File: src/rtl/slicem_pkg.sv
// Shared types and helpers for the SLICEM-style LUT RAM.
package slicem_pkg;

    typedef enum logic [1:0] {
        UNCFG = 2'd0,
        LOAD  = 2'd1,
        RUN   = 2'd2
    } state_t;

    // Total number of serial configuration bits across all bit-planes.
    function automatic int unsigned CFG_BITS(input int unsigned mem_size,
                                             input int unsigned width);
        return mem_size * width;
    endfunction

endpackage

File: src/rtl/slicem_lutram_plane.sv
// One LUT RAM bit-plane: serial-config bit write, user write, two async reads.
// Optional shift-register mode is built when SLICEM_SRL_EN is defined.
module lutram_plane #(
    parameter int unsigned ADDR_BITS = 4,
    parameter int unsigned MEM_SIZE  = 2**ADDR_BITS
) (
    input  logic                 clk,
    input  logic                 rst,
    input  logic                 i_cfg_we,
    input  logic [ADDR_BITS-1:0] i_cfg_addr,
    input  logic                 i_cfg_bit,
    input  logic                 i_user_we,
    input  logic [ADDR_BITS-1:0] i_waddr,
    input  logic                 i_wdata,
    input  logic [ADDR_BITS-1:0] i_raddr,
    output logic                 o_rdata,
    output logic                 o_dpo
`ifdef SLICEM_SRL_EN
    ,
    input  logic                 i_shift_en,
    input  logic                 i_shift_in,
    output logic                 o_shift_out
`endif
);

    logic [MEM_SIZE-1:0] r_mem;

    // Storage update; the top guarantees at most one of the enables is active.
    always_ff @(posedge clk) begin
        if (rst) begin
            r_mem <= '0;
        end else if (i_cfg_we) begin
            r_mem[i_cfg_addr] <= i_cfg_bit;
`ifdef SLICEM_SRL_EN
        end else if (i_shift_en) begin
            r_mem <= {r_mem[MEM_SIZE-2:0], i_shift_in};
`endif
        end else if (i_user_we) begin
            r_mem[i_waddr] <= i_wdata;
        end
    end

    assign o_rdata = r_mem[i_raddr];
    assign o_dpo   = r_mem[i_waddr];
`ifdef SLICEM_SRL_EN
    assign o_shift_out = r_mem[MEM_SIZE-1];
`endif

endmodule

File: src/rtl/slicem_lutram.sv
// SLICEM-style distributed RAM: serially configured LUT bit-planes with a
// user write port and dual combinational reads.
// Optional feature macro: SLICEM_SRL_EN adds the shift-register ports.
module slicem_lutram
    import slicem_pkg::*;
#(
    parameter int unsigned ADDR_BITS = 4,
    parameter int unsigned MEM_SIZE  = 2**ADDR_BITS,
    parameter int unsigned WIDTH     = 2
) (
    input  logic                 clk,
    input  logic                 rst,
    input  logic                 cen,
    input  logic                 config_in,
    output logic                 config_done,
    input  logic [ADDR_BITS-1:0] addr,
    output logic [WIDTH-1:0]     out,
    input  logic [ADDR_BITS-1:0] waddr,
    output logic [WIDTH-1:0]     dpo,
    input  logic [WIDTH-1:0]     data_in,
    input  logic                 write_en
`ifdef SLICEM_SRL_EN
    ,
    input  logic                 shift_en,
    input  logic [WIDTH-1:0]     shift_in,
    output logic [WIDTH-1:0]     shift_out
`endif
);

    localparam int unsigned N_CFG = CFG_BITS(MEM_SIZE, WIDTH);
    localparam int unsigned CNT_W = $clog2(N_CFG) + 1;
    localparam int unsigned LAST  = N_CFG - 1;

    state_t             r_state;
    state_t             w_state_next;
    logic [CNT_W-1:0]   r_cnt;
    logic [CNT_W-1:0]   w_cnt_next;
    logic               r_config_done;
    logic               w_done_next;
    logic               w_cfg_write;
    logic               w_user_we;
    logic [CNT_W-1:0]   w_cfg_plane;
    logic [ADDR_BITS-1:0] w_cfg_entry;
    logic               w_last_bit;
`ifdef SLICEM_SRL_EN
    logic               w_shift;
`endif

    assign w_last_bit = (r_cnt == CNT_W'(LAST));

    // State register.
    always_ff @(posedge clk) begin
        if (rst) begin
            r_state <= UNCFG;
        end else begin
            r_state <= w_state_next;
        end
    end

    // Next-state logic.
    always_comb begin
        w_state_next = r_state;
        case (r_state)
            UNCFG:   if (cen) w_state_next = LOAD;
            LOAD:    if (cen && w_last_bit) w_state_next = RUN;
            RUN:     if (cen) w_state_next = LOAD;
            default: w_state_next = UNCFG;
        endcase
    end

    // Control decode. The UNCFG->LOAD edge already captures bit 0, so a load
    // from reset takes exactly N_CFG enabled cycles; RUN->LOAD only rewinds cnt.
    always_comb begin
        w_cfg_write = cen && ((r_state == UNCFG) || (r_state == LOAD));
        w_cnt_next  = r_cnt;
        if (w_cfg_write) begin
            w_cnt_next = w_last_bit ? '0 : r_cnt + CNT_W'(1);
        end else if ((r_state == RUN) && cen) begin
            w_cnt_next = '0;
        end
`ifdef SLICEM_SRL_EN
        w_shift     = (r_state == RUN) && !cen && shift_en;
        w_user_we   = (r_state == RUN) && !cen && write_en && !shift_en;
`else
        w_user_we   = (r_state == RUN) && !cen && write_en;
`endif
        w_done_next = (w_state_next == RUN);
        w_cfg_plane = r_cnt / CNT_W'(MEM_SIZE);
        w_cfg_entry = ADDR_BITS'(r_cnt % CNT_W'(MEM_SIZE));
    end

    // Bit counter and load-complete flag.
    always_ff @(posedge clk) begin
        if (rst) begin
            r_cnt         <= '0;
            r_config_done <= 1'b0;
        end else begin
            r_cnt         <= w_cnt_next;
            r_config_done <= w_done_next;
        end
    end

    assign config_done = r_config_done;

    for (genvar p = 0; p < WIDTH; p++) begin : g_plane
        logic w_cfg_we;
        assign w_cfg_we = w_cfg_write && (w_cfg_plane == CNT_W'(p));

        lutram_plane #(
            .ADDR_BITS (ADDR_BITS),
            .MEM_SIZE  (MEM_SIZE)
        ) u_plane (
            .clk        (clk),
            .rst        (rst),
            .i_cfg_we   (w_cfg_we),
            .i_cfg_addr (w_cfg_entry),
            .i_cfg_bit  (config_in),
            .i_user_we  (w_user_we),
            .i_waddr    (waddr),
            .i_wdata    (data_in[p]),
            .i_raddr    (addr),
            .o_rdata    (out[p]),
            .o_dpo      (dpo[p])
`ifdef SLICEM_SRL_EN
            ,
            .i_shift_en (w_shift),
            .i_shift_in (shift_in[p]),
            .o_shift_out(shift_out[p])
`endif
        );
    end

endmodule

File: config.mk
export PLATFORM = ihp-sg13g2
export DESIGN_NAME = slicem_lutram
export DESIGN_NICKNAME = d
export VERILOG_FILES = /design/src/rtl/slicem_pkg.sv /design/src/rtl/slicem_lutram_plane.sv /design/src/rtl/slicem_lutram.sv
export SDC_FILE = /design/constraint.sdc
export NUM_CORES = 1
export LEC_CHECK = 0
export ABC_AREA = 1
export BUFFER_PORTS_ARGS = -buffer_cell sg13g2_buf_2
export CORE_ASPECT_RATIO = 1.1
export CORE_MARGIN = 20
export CORE_UTILIZATION = 53
export DETAILED_ROUTE_END_ITERATION = 8
export PLACE_DENSITY_LB_ADDON = 0.2
export SYNTH_ARGS = -nofsm -noshare
export SYNTH_HDL_FRONTEND = slang
export SYNTH_SLANG_ARGS = --single-unit
File: constraint.sdc
create_clock -name clk -period 1.05 [get_ports clk]
set_input_delay 0.0525 -clock clk [delete_from_list [all_inputs] [get_ports clk]]
set_output_delay 0.0525 -clock clk [all_outputs]
set_load 0.05 [all_outputs]
Word level (Yosys, flattened, before mapping)
Cells that the tools add are included.
- register bits after elaboration: 41
- input port bits: 15
- output and inout port bits: 5
- add/sub/neg operators: 1
- $lt $le $gt $ge: 5
- equal/unequal tests: 5
- muxes and demuxes: 26
- reductions and logical operators: 17
- operators by type and width (operator ; count):
    $bwmux W16 ; 4
    $mux W16 ; 4
    $mux W6 ; 3
    $bmux W1 S4 ; 4
    $lt A4 B5 Y1 const B ; 3
    $logic_and A1 B1 Y1 ; 9
    $demux W1 S4 ; 2
    $ge A4 B1 Y1 const B ; 2
    $add A6 B1 Y6 const B ; 1
    $eq A6 B5 Y1 const B ; 1
    $logic_not A6 Y1 ; 1
    $mux W1 ; 6
    $reduce_bool A2 Y1 ; 3
    $eq A2 B1 Y1 const B ; 2
    $eq A2 B2 Y1 const B ; 2
    $mux W2 ; 2
    $pmux W2 S2 ; 1
    $logic_not A2 Y1 ; 1
    $reduce_or A2 Y1 ; 1
    $logic_not A1 Y1 ; 1
    $logic_or A1 B1 Y1 ; 1

Logic depth before layout (Yosys ltp)
Gate-level depths: netlist (run 1).
- depth in word-level cells: 7
- mapped depth: 10

By module
Synthesis (run 1) repeated with hierarchy kept, for this count alone.
- cell total of the unflattened synthesis: 624
- area, all modules: 6687.8 sq um
- by module, submodules not included (module ; instances ; cells each ; area each (sq um)):
    lutram_plane ; 2 ; 284 ; 2937.5
    slicem_lutram ; 1 ; 56 ; 812.8

Least setup slack after synthesis (run 1)
Ideal clock, no wire load.
- path type: register to register
- start: reg r_state[1]
- end: reg g_plane[1].u_plane.r_mem[2]
- library setup time: 0.118 ns
- data arrival time: 0.979 ns
- required time: 0.932 ns
- slack: -0.047 ns
- stages on the path, launching flop included: 10
- path buffers: 2
- period minus slack after synthesis: 1.097 ns
- path through: dfrbpq_1 inv_1 nand2_2 nor2_2 buf_8 buf_4 nand2_1 nor2b_1 nor2_1 nor2_1
- word-level cells in the longest chain between the ends: 5
- ends and longest elaborated chain (item ; line ; source):
    start: declaration ; slicem_lutram.sv:34 ; state_t r_state;
    start signal: assignment ; slicem_lutram.sv:56 ; r_state <= w_state_next;
    $eq A2 B1 Y1 or $logic_not A2 Y1 (tied branches) ; slicem_lutram.sv:74 ; w_cfg_write = cen && ((r_state == UNCFG) || (r_state == LOAD));
    $logic_or A1 B1 Y1 ; slicem_lutram.sv:74 ;
    $logic_and A1 B1 Y1 ; slicem_lutram.sv:74 ;
    $logic_and A1 B1 Y1 ; slicem_lutram.sv:107 ; assign w_cfg_we = w_cfg_write && (w_cfg_plane == CNT_W'(p));
    $mux W16 or $reduce_bool A2 Y1 (tied branches) ; n/a ;
    end signal: indexed assignment ; slicem_lutram_plane.sv:33 ; r_mem[i_cfg_addr] <= i_cfg_bit;
    end signal: indexed assignment ; slicem_lutram_plane.sv:39 ; r_mem[i_waddr] <= i_wdata;
    end: declaration ; slicem_lutram_plane.sv:26 ; logic [MEM_SIZE-1:0] r_mem;
Several ways; a longest one is shown, not always the timed one.
A chain may end at the register's enable or synchronous reset.

Final worst setup path (run 1)
- start: reg g_plane[0].u_plane.r_mem[12]
- end: out out[0]
- word-level cells in the longest chain between the ends: 2
- ends and longest elaborated chain (item ; line ; source):
    start: declaration ; slicem_lutram_plane.sv:26 ;
    start signal: indexed assignment ; slicem_lutram_plane.sv:33 ;
    start signal: indexed assignment ; slicem_lutram_plane.sv:39 ;
    $bmux W1 S4 ; slicem_lutram_plane.sv:43 ; assign o_rdata = r_mem[i_raddr];
    $mux W1 (implied by the code) ; slicem_lutram_plane.sv:43 ;
    end: declaration ; slicem_lutram.sv:17 ; output logic [WIDTH-1:0] out,
Every way passes these cells. The select of a mux whose other input is x is not followed.

==> impl_metrics.csv, run 1 <==
group,metric,value,unit
finish,fin_cells,787,
worst_setup_path,reg2reg_depth,9,
finish,syn_to_final_growth,21.7,%
sta,relSlewSlack,91.5,%
worst_setup_path,slowest_delay,0.21,ns
global_route,gr-usage-metal3,13.1,%
outcome,violations,"setup timing",
power_and_ir_drop,p_per_area,391,nW/um^2
worst_setup_path,cp.required,1.00,ns
worst_setup_path,path_class,"register to output pin",
clocking,cts_buffer_depth,2,
detailed_routing,via_per_inst,5.68,
global_route,grt_max_degree,9,
detailed_routing,first_pass_iters,4,
hold_path,min_from,"cen",
logic_synthesis,synth_comb_area_leader,"simple AND/OR/NAND/NOR gates",
outcome,status,"complete, but fails checks",
clocking,cts_tree,"built",
floorplanning,die_h,161,um
finish,drive_above_1_share,24.7,%
worst_setup_path,crit_path_end_kind,"output pin",
global_route,metal4_usage,0.152,%
global_route,grt_first_pass_wirelength,24900,um
clocking,clkTransAtPathRegs,0.05,ns
detailed_routing,totalWireLength,16300,um
sta,max_freq,948,MHz
global_route,top_usage_layer,"Metal2",
floorplanning,coreArea,12800,um^2
worst_setup_path,path_delay_family,"simple AND/OR/NAND/NOR gates",
sta,maxSlewViolCount,0,
logic_synthesis,syn_area,7000,um^2
worst_setup_path,critPathMaxFanout,2,
detailed_routing,vias,4472,
clocking,clock-sinks,40,
global_route,gr-total-overflow,0,
sta,post-route-period-util,100,%
worst_setup_path,cp.arrival,1.00,ns
floorplanning,num_io_pins,20,
global_route,grt_util_all_layers,9.10,%
logic_synthesis,synthSimpleGateAreaFrac,56.3,%
logic_synthesis,synth-warning-count,1,
worst_setup_path,reg2reg_slack,0.04,ns
global_route,first_global_vias,4134,
clocking,htreeDepth,3,
sta,hold_ws,0.0698,ns
power_and_ir_drop,p_leak,311,nW
floorplanning,die_w,150,um
logic_synthesis,yosysSeqAreaShare,28.0,%
placed_design,gp_congestion,0.497,
worst_setup_path,startpoint,"g_plane[0].u_plane.r_mem[12]",
placed_design,dp_cells,760,
logic_synthesis,synth_cell_type_count,24,
floorplanning,row_count,31,
sta,tns,-0.00512,ns
logic_synthesis,syn-mean-instance-area,10.5,um^2
worst_setup_path,cp_cell_sequence,"inv_2, nand2_1, nand3_1, nand3_1, nand3_1, nand2_1, buf_8",
power_and_ir_drop,peakVddDrop,0.00894,V
floorplanning,taps,0,
floorplanning,dieArea,24000,um^2
placed_design,post-place-ws,-0.0280,ns
logic_synthesis,synth_xor_area_share,0.207,%
logic_synthesis,syn_inst,667,
logic_synthesis,synthMuxAreaShare,0,%
clocking,cts_buffers,9,
detailed_routing,drcViolationCount,0,
finish,final_util,66.7,%
worst_setup_path,start_kind,"register",
clocking,insertion_delay,0.24,ns
worst_setup_path,slowest_stage,"dfrbpq_1",
worst_setup_path,crit_top_cell,"nand3_1",
sta,fanout_violations,0,
logic_synthesis,synth_compound_area_share,4.72,%
logic_synthesis,synth_seq_cells,40,
logic_synthesis,synth_area_leaders,"dfrbpq_1 28%, nand2_1 22%, nor2_1 12%, nand3_1 10%, inv_1 5.3%",
sta,hold_viol_final,0,
finish,fillers,700,
detailed_routing,drt_iter0_drc,319,
hold_path,holdPathStages,4,
sta,min_period,1.06,ns
detailed_routing,wl_per_cell,20.7,um
sta,worstMarginPinSlew,0.212,ns
finish,nNetsFinal,797,
finish,multi_input_area,4470,um^2
global_route,use_metal2,24.3,%
sta,grt_setup_unrepaired,"true",
worst_setup_path,reg2reg_from,"r_state[1]",
logic_synthesis,yosys.area.top_type,"dfrbpq_1",
finish,ff_latch_area,2000,um^2
sta,finalSetupViolCount,1,
logic_synthesis,synth_top_area_share,28.0,%
finish,diodes,0,
placed_design,dpl.hpwl,12800,um
global_route,grt_antenna_before_repair,0,
clocking,cts_root_buffer,"buf_4",
worst_setup_path,worstSetupPathDepth,7,
flow_run,maxCapViolCount,0,
floorplanning,start_util,54.8,%
sta,finalClockSkew,0.0105,ns
worst_setup_path,critPathBufInv,2,
placed_design,port_buffers,19,
detailed_routing,drtAntennaViolNets,0,
sta,worst_slack,-0.00512,ns
hold_path,hp-class,"input port to register",
## synthesized netlist by cell type, drive strengths merged
library cell  instances
nand2               232
nor2                134
nand3                77
inv                  75
dfrbpq               40
buf                  28
nor2b                28
o21ai                24
nand3b               11
a21oi                10
nor3                  3
a22oi                 2
nand2b                1
tiehi                 1
xnor2                 1
## registers in the layout, summed over array words and instances (netlist names)
| name | flops |
|---|---|
| r_state | 2 |
| g_plane.u_plane.r_mem | 32 |
| r_cnt | 6 |
## power by group
| group | total [mW] | switching [mW] | internal [mW] |
|---|---|---|---|
| sequential | 2.09 | 0.0104 | 2.08 |
| combinational | 0.429 | 0.275 | 0.154 |
| clock | 0.810 | 0.420 | 0.390 |
## through the flow
step | cell area [um^2] | total power [mW]
after global placement | 7820 | 2.48
after detailed placement | 7820 | 2.49
after CTS | 8080 | 3.30
after floorplan | 7280 | 2.36
after global routing | 8520 | 3.45
final | 8520 | 3.33
## placed cells by master, fill, tap and decap left out, drive strengths merged
cell         instances
buf                108
xnor2                1
nand2              232
nand2b               1
dfrbpq              40
tiehi               40
nor3                 3
inv                 75
nor2b               28
dlygate4sd3          1
o21ai               24
nand3               77
a22oi                2
a21oi               10
nand3b              11
nor2               134
## cell type report
type                            count  share of cell area (%)
Clock buffer                       16                    2.13
Inverter                           75                    5.58
Multi-Input combinational cell    523                    52.4
Sequential cell                    40                    23.4
Tie cell                           40                    3.41
Timing Repair Buffer               93                    13.0
## timing repair
item | 4_1_cts | 5_1_grt
setup buffers | 1 | 9
hold buffers | 1 | 0
pin swaps | 2 | 26
hold endpoints to repair | 4 | 0
gates resized for setup | 9 | 97
setup endpoints to repair | 17 | 37
cloned | 0 | 0
## per-layer routing
metal   routed length, um  vias to the layer above
Metal3               6510                      206
Metal4               1260                        9
Metal5                110                        -
Metal1                  -                     2279
Metal2               8400                     1978
## worst paths after layout
| check | to |
|---|---|
| min | r_state[1] |
| max | out[0] |
| max reg2reg | g_plane[0].u_plane.r_mem[14] |
| min reg2reg | r_cnt[5] |
## cells by family (layout without fill, tap and decap cells)
kind of cell | after synthesis | after routing
flops | 40 | 40
xor+xnor | 1 | 1
other cells | 1 | 40
compound gates | 36 | 36
buf+inv | 103 | 184
simple gates | 486 | 486
## worst reg2reg max path: stages (launching register included)
cell and delay, ns:
dfrbpq_2 0.22, nand2_1 0.07, nor3_2 0.10, buf_8 0.11, buf_8 0.09, nand2b_1 0.10
inv_1 0.06, nor2b_1 0.04, nor2_1 0.06, nor2_1 0.04
Power figures use the tool's default switching activity.
==> inputs of run 2 (changes only) <==
--- a/config.mk
+++ b/config.mk
@@ -13,4 +13,5 @@
 export DETAILED_ROUTE_END_ITERATION = 8
 export PLACE_DENSITY_LB_ADDON = 0.2
+export SLEW_MARGIN = 20
 export SYNTH_ARGS = -nofsm -noshare
 export SYNTH_HDL_FRONTEND = slang
==> constraint.sdc (replaced) <==
create_clock -name clk -period 1.05 [get_ports clk]
set_input_delay 0.21 -clock clk [delete_from_list [all_inputs] [get_ports clk]]
set_output_delay 0.21 -clock clk [all_outputs]
set_load 0.05 [all_outputs]
==> impl_metrics.csv, run 2 (synthesized netlist as in run 1, its figures left out) <==
group,metric,value,unit
finish,diodes,0,
detailed_routing,wl_per_cell,21.0,um
sta,worst_slack,-0.106,ns
worst_setup_path,cp.required,0.84,ns
power_and_ir_drop,pwr-share-seq,61.3,%
worst_setup_path,cp.arrival,0.95,ns
clocking,cts_buffers,9,
global_route,grt_antenna_before_repair,0,
power_and_ir_drop,p_switching,0.726,mW
hold_path,hp-class,"input port to register",
finish,nNetsFinal,842,
flow_run,maxCapViolCount,0,
finish,final_util,73.0,%
sta,post-route-period-util,110,%
finish,mostFrequentLayoutCells,"162 x nand2_1, 81 x nor2_1, 77 x nand3_1, 77 x buf_1, 70 x nand2_2",
worst_setup_path,critPathMaxFanout,5,
finish,drive_above_1_share,32.9,%
power_and_ir_drop,power_frac_clock,23.7,%
global_route,grt_first_pass_wirelength,26400,um
detailed_routing,via_per_inst,5.65,
sta,finalSetupViolCount,8,
floorplanning,dieArea,24000,um^2
clocking,clkTransAtPathRegs,0.04,ns
power_and_ir_drop,intPower,2.69,mW
power_and_ir_drop,peakVddDrop,0.00773,V
finish,reg_top3,"g_plane.u_plane.r_mem: 32 flops, r_cnt: 6 flops, r_state: 2 flops",
detailed_routing,drcViolationCount,0,
worst_setup_path,cp_cell_sequence,"buf_2, inv_1, nor2_1, inv_1, nor2_1, nor2_2, nand2_2, buf_8",
placed_design,port_buffers,19,
floorplanning,die_w,150,um
floorplanning,die_h,161,um
sta,max_freq,865,MHz
clocking,insertion_delay,0.24,ns
global_route,grt_max_degree,9,
finish,design_area,9320,um^2
sta,tns,-0.389,ns
finish,regMostFlops,"g_plane.u_plane.r_mem",
floorplanning,coreArea,12800,um^2
worst_setup_path,crit_path_end_kind,"output pin",
finish,largest_reg_flops,32,
global_route,grt_util_all_layers,9.74,%
detailed_routing,route.layer.metal2.wl,8830,um
detailed_routing,totalWireLength,17500,um
sta,grt_setup_unrepaired,"true",
sta,worstMarginPinSlew,0.281,ns
floorplanning,num_io_pins,20,
finish,fillers,663,
finish,syn_to_final_growth,33.2,%
placed_design,dp_cells,788,
finish,fin_cells,832,
detailed_routing,drt_iter0_drc,329,
worst_setup_path,path_class,"input port to output pin",
clocking,cts_root_buffer,"buf_4",
outcome,violations,"setup timing",
sta,fanout_violations,0,
global_route,first_global_vias,4245,
power_and_ir_drop,combPwrFrac,15.1,%
global_route,gr-total-overflow,0,
power_and_ir_drop,p_per_area,367,nW/um^2
placed_design,dpl.hpwl,13100,um
clocking,clock-sinks,40,
worst_setup_path,slowest_delay,0.16,ns
placed_design,post-place-ws,-0.182,ns
finish,final_common_cell,"nand2_1",
detailed_routing,wl_metal3,7300,um
detailed_routing,wl_metal4,1340,um
power_and_ir_drop,finalPower,3.42,mW
sta,hold_viol_final,0,
worst_setup_path,start_kind,"input port",
clocking,cts_tree,"built",
clocking,htreeDepth,3,
detailed_routing,vias,4698,
outcome,status,"complete, but fails checks",
sta,relSlewSlack,88.8,%
placed_design,placed_cell_area,8180,um^2
sta,finalClockSkew,0.0105,ns
placed_design,gp_congestion,0.489,
worst_setup_path,critPathBufInv,4,
power_and_ir_drop,p_leak,276,nW
floorplanning,row_count,31,
sta,min_period,1.16,ns
sta,maxSlewViolCount,0,
sta,hold_ws,0.252,ns
floorplanning,start_util,54.8,%
worst_setup_path,path_delay_family,"buffers and inverters",
worst_setup_path,slowest_stage,"inv_1",
clocking,cts_buffer_depth,2,
floorplanning,taps,0,
detailed_routing,first_pass_iters,4,
detailed_routing,drtAntennaViolNets,0,
power_and_ir_drop,power_switching_share,21.2,%
[run 2: changes by cell type in the layout (fill, tap and decap cells not counted), moves of 2 or more]
cell and delta:
buf_1 +29, nand2_2 +23, nor2_2 +12, nand2_1 -23, nor2_1 -12, inv_1 -16
buf_8 +18, dfrbpq_1 -10, inv_2 +15, dfrbpq_2 +10, buf_2 -2
[run 2: repair_timing]
action,4_1_cts,5_1_grt
hold buffers,0,0
gates cloned,0,0
pin swaps,19,41
setup buffers,13,19
resized for setup,68,117
setup endpoints to repair,22,38
[run 2: final timing paths]
kind,cells past startpoint,to,startpoint,slack [ns]
worst min register to register,1,r_cnt[0],r_cnt[0],0.34
worst min-delay path,3,r_cnt[5],rst,0.25
worst max-delay path,8,dpo[1],waddr[3],-0.11
worst max register to register,9,g_plane[0].u_plane.r_mem[8],r_state[1],-0.03
[run 2: power groups by stage]
stage / combinational (mW) / clock, mW / sequential (mW)
3_3_place_gp: 0.420 / 0 / 2.11
2_1_floorplan: 0.256 / 0 / 2.11
4_1_cts: 0.459 / 0.830 / 2.09
3_5_place_dp: 0.428 / 0 / 2.11
5_1_grt: 0.556 / 0.899 / 2.09
6_report: 0.516 / 0.809 / 2.09
[run 2: per-layer routing]
metal	share of wire, %	vias up	GRT usage (%)
Metal1	-	2369	-
Metal2	50	2096	24.8
Metal3	42	231	15.0
Metal4	7.7	2	0.228
Metal5	0.21	-	0
[run 2: area by class of cell]
cell class	instances	area, um^2	share of cell area [%]
clock buffer	16	181	1.95
inverter	75	508	5.45
multi-input combinational	523	4600	49.4
sequential	40	2020	21.6
tie	40	290	3.11
timing repair buffer	138	1720	18.5
[run 2: worst reg2reg max path, stage delays in order (launching register included)]
cell and delay (ns):
dfrbpq_2 0.22, buf_1 0.08, nor2_2 0.08, nand2_2 0.11
buf_4 0.11, buf_1 0.08, nor2_2 0.07, nor2_2 0.04
nor2b_2 0.09, nor2_1 0.08
==> inputs of run 3 (changes only) <==
ABC_AREA = default   (was 1)
ABC_CLOCK_PERIOD_IN_PS = 1050   (was default)
==> impl_metrics.csv, run 3 <==
group,metric,value,unit
clocking,clkTransAtPathRegs,0.05,ns
finish,ff_latch_area,1980,um^2
global_route,first_global_vias,3374,
worst_setup_path,startpoint,"g_plane[0].u_plane.r_mem[4]",
sta,worst_slack,-0.150,ns
power_and_ir_drop,intPower,2.71,mW
logic_synthesis,synth-warning-count,1,
global_route,grt_max_degree,9,
placed_design,dp_cells,488,
sta,min_period,1.20,ns
logic_synthesis,synth_commonest_cells,"49 x nor2b_1, 40 x dfrbpq_1, 38 x nor3_1",
hold_path,hp-class,"input port to register",
global_route,grt_antenna_before_repair,0,
clocking,clock-sinks,40,
finish,regMostFlops,"g_plane.u_plane.r_mem",
logic_synthesis,syn_inst,384,
finish,multi_input_area,3620,um^2
finish,diodes,0,
logic_synthesis,synth_compound_area_share,15.4,%
power_and_ir_drop,peakVddDrop,0.00570,V
logic_synthesis,synth_xor_area_share,0,%
detailed_routing,drtAntennaViolNets,0,
sta,hold_viol_final,0,
placed_design,dpl.hpwl,10400,um
clocking,cts_buffers,9,
detailed_routing,wl_per_cell,26.1,um
sta,post-route-period-util,114,%
sta,fanout_violations,0,
power_and_ir_drop,p_per_area,427,nW/um^2
clocking,insertion_delay,0.24,ns
power_and_ir_drop,power_frac_clock,23.6,%
finish,syn_to_final_growth,26.0,%
hold_path,min_from,"rst",
finish,final_util,69.7,%
logic_synthesis,yosysSeqAreaShare,31.5,%
logic_synthesis,synth_top_area_share,31.5,%
worst_setup_path,path_delay_family,"flip-flops",
worst_setup_path,path_class,"register to output pin",
detailed_routing,drt_iter0_drc,275,
flow_run,maxCapViolCount,0,
floorplanning,die_h,154,um
power_and_ir_drop,combPwrFrac,13.7,%
worst_setup_path,reg2reg_from,"r_state[1]",
finish,drive_above_1_share,26.2,%
floorplanning,taps,0,
power_and_ir_drop,p_switching,0.642,mW
placed_design,post-place-ws,-0.144,ns
floorplanning,num_io_pins,20,
sta,maxSlewViolCount,0,
logic_synthesis,syn-mean-instance-area,16.2,um^2
logic_synthesis,synth_most_common_cell,"nor2b_1",
floorplanning,die_w,143,um
detailed_routing,route.layer.metal2.wl,7290,um
finish,fin_cells,534,
worst_setup_path,cp.arrival,0.99,ns
logic_synthesis,syn_area,6230,um^2
clocking,cts_buffer_depth,2,
clocking,htreeDepth,3,
detailed_routing,drcViolationCount,0,
finish,nNetsFinal,544,
sta,relSlewSlack,92.0,%
floorplanning,dieArea,22000,um^2
floorplanning,coreArea,11300,um^2
detailed_routing,wl_metal3,5760,um
logic_synthesis,yosys.area.top_type,"dfrbpq_1",
global_route,grt_util_all_layers,8.42,%
logic_synthesis,ys.flop_type,"dfrbpq_1",
worst_setup_path,cp.required,0.84,ns
sta,grt_setup_unrepaired,"true",
logic_synthesis,synthSimpleGateAreaFrac,31.3,%
logic_synthesis,synth_cell_type_count,32,
floorplanning,start_util,55.3,%
floorplanning,row_count,29,
sta,finalSetupViolCount,27,
detailed_routing,totalWireLength,13900,um
worst_setup_path,start_kind,"register",
finish,fillers,542,
power_and_ir_drop,power_switching_share,19.2,%
clocking,cts_root_buffer,"buf_4",
sta,worstMarginPinSlew,0.199,ns
worst_setup_path,critPathBufInv,1,
worst_setup_path,cp_cell_sequence,"mux4_1, a22oi_1, nand3_1, buf_4",
logic_synthesis,synth_seq_cells,40,
finish,mostFrequentLayoutCells,"75 x buf_1, 45 x nor2b_1, 40 x tiehi",
detailed_routing,wl_metal4,874,um
worst_setup_path,critPathMaxFanout,3,
detailed_routing,first_pass_iters,5,
outcome,violations,"setup timing",
global_route,grt_first_pass_wirelength,20900,um
clocking,cts_tree,"built",
placed_design,gp_congestion,0.482,
finish,reg_top3,"g_plane.u_plane.r_mem: 32 flops, r_cnt: 6 flops, r_state: 2 flops",
global_route,gr-total-overflow,0,
placed_design,port_buffers,19,
worst_setup_path,slowest_delay,0.21,ns
outcome,status,"complete, but fails checks",
sta,max_freq,833,MHz
detailed_routing,vias,3508,
power_and_ir_drop,p_leak,269,nW
logic_synthesis,synth_area_leaders,"dfrbpq_1 31%, mux4_1 9.8%, a221oi_1 7.7%, buf_8 7.2%, nor2b_1 7.1%",
worst_setup_path,crit_path_end_kind,"output pin",
logic_synthesis,synthMuxAreaShare,9.80,%
finish,final_common_cell,"buf_1",
worst_setup_path,slowest_stage,"dfrbpq_1",
sta,finalClockSkew,0.00546,ns
finish,largest_reg_flops,32,
detailed_routing,via_per_inst,6.57,
power_and_ir_drop,pwr-share-seq,62.7,%
logic_synthesis,synth_comb_area_leader,"simple AND/OR/NAND/NOR gates",
run 3: cell count changes in the layout (fill, tap and decap cells not counted), sizes merged, moves of 30 or more:
| cell | change |
|---|---|
| and2 | +30 |
| a221oi | +33 |
| a22oi | +34 |
| nor2 | -109 |
| nand3 | -71 |
| nor3 | +46 |
| inv | -68 |
| nand2 | -219 |
run 3: cell type report:
class | count | area share [%]
Clock buffer | 16 | 2.31
Tie cell | 40 | 3.70
Sequential cell | 40 | 25.3
Inverter | 7 | 0.486
Timing Repair Buffer | 139 | 22.1
Multi-Input combinational cell | 292 | 46.1
run 3: path summary, 6_finish.rpt:
kind | cells past startpoint | slack [ns] | endpoint
setup / recovery | 4 | -0.15 | out[0]
hold / removal | 2 | 0.18 | r_cnt[5]
setup reg to reg | 6 | -0.07 | g_plane[0].u_plane.r_mem[8]
hold reg to reg | 2 | 0.32 | g_plane[0].u_plane.r_mem[10]
run 3: power by group through the flow:
| stage | logic, mW | clock network, mW | registers, mW |
|---|---|---|---|
| 3_5_place_dp | 0.402 | 0 | 2.12 |
| 3_3_place_gp | 0.396 | 0 | 2.12 |
| 4_1_cts | 0.411 | 0.801 | 2.10 |
| 6_report | 0.457 | 0.791 | 2.10 |
| 2_1_floorplan | 0.303 | 0 | 2.11 |
| 5_1_grt | 0.486 | 0.876 | 2.10 |
run 3: what timing repair did:
item,4_1_cts,5_1_grt
cloned,0,0
resized for setup,27,52
setup endpoints to repair,24,41
hold buffers,0,0
setup buffers,8,22
pin swaps,3,37
hold endpoints to repair,0,0
run 3: per-stage QoR:
stage / setup TNS, ns / hold WS [ns] / power [mW] / cell area [um^2]
2_1_floorplan: -0.556 / 0.284 / 2.42 / 6610
4_1_cts: -0.539 / 0.161 / 3.31 / 7280
6_report: -1.00 / 0.176 / 3.35 / 7840
3_3_place_gp: -2.81 / 0.306 / 2.52 / 6920
5_1_grt: -3.37 / 0.164 / 3.46 / 7840
3_5_place_dp: -3.46 / 0.312 / 2.52 / 6920
run 3: layer usage:
layer   share of wire (%)  global-route usage, %
Metal2                 52                   21.6
Metal3                 41                   12.9
Metal4                6.3                      0
Metal5               0.18                      0
run 3: cell families after synthesis:
logic type / count (synthesis)
other: 1
AO/OA/AOI/OAI: 78
flip-flops: 40
multiplexers: 16
buffers and inverters: 51
AND/OR/NAND/NOR: 198
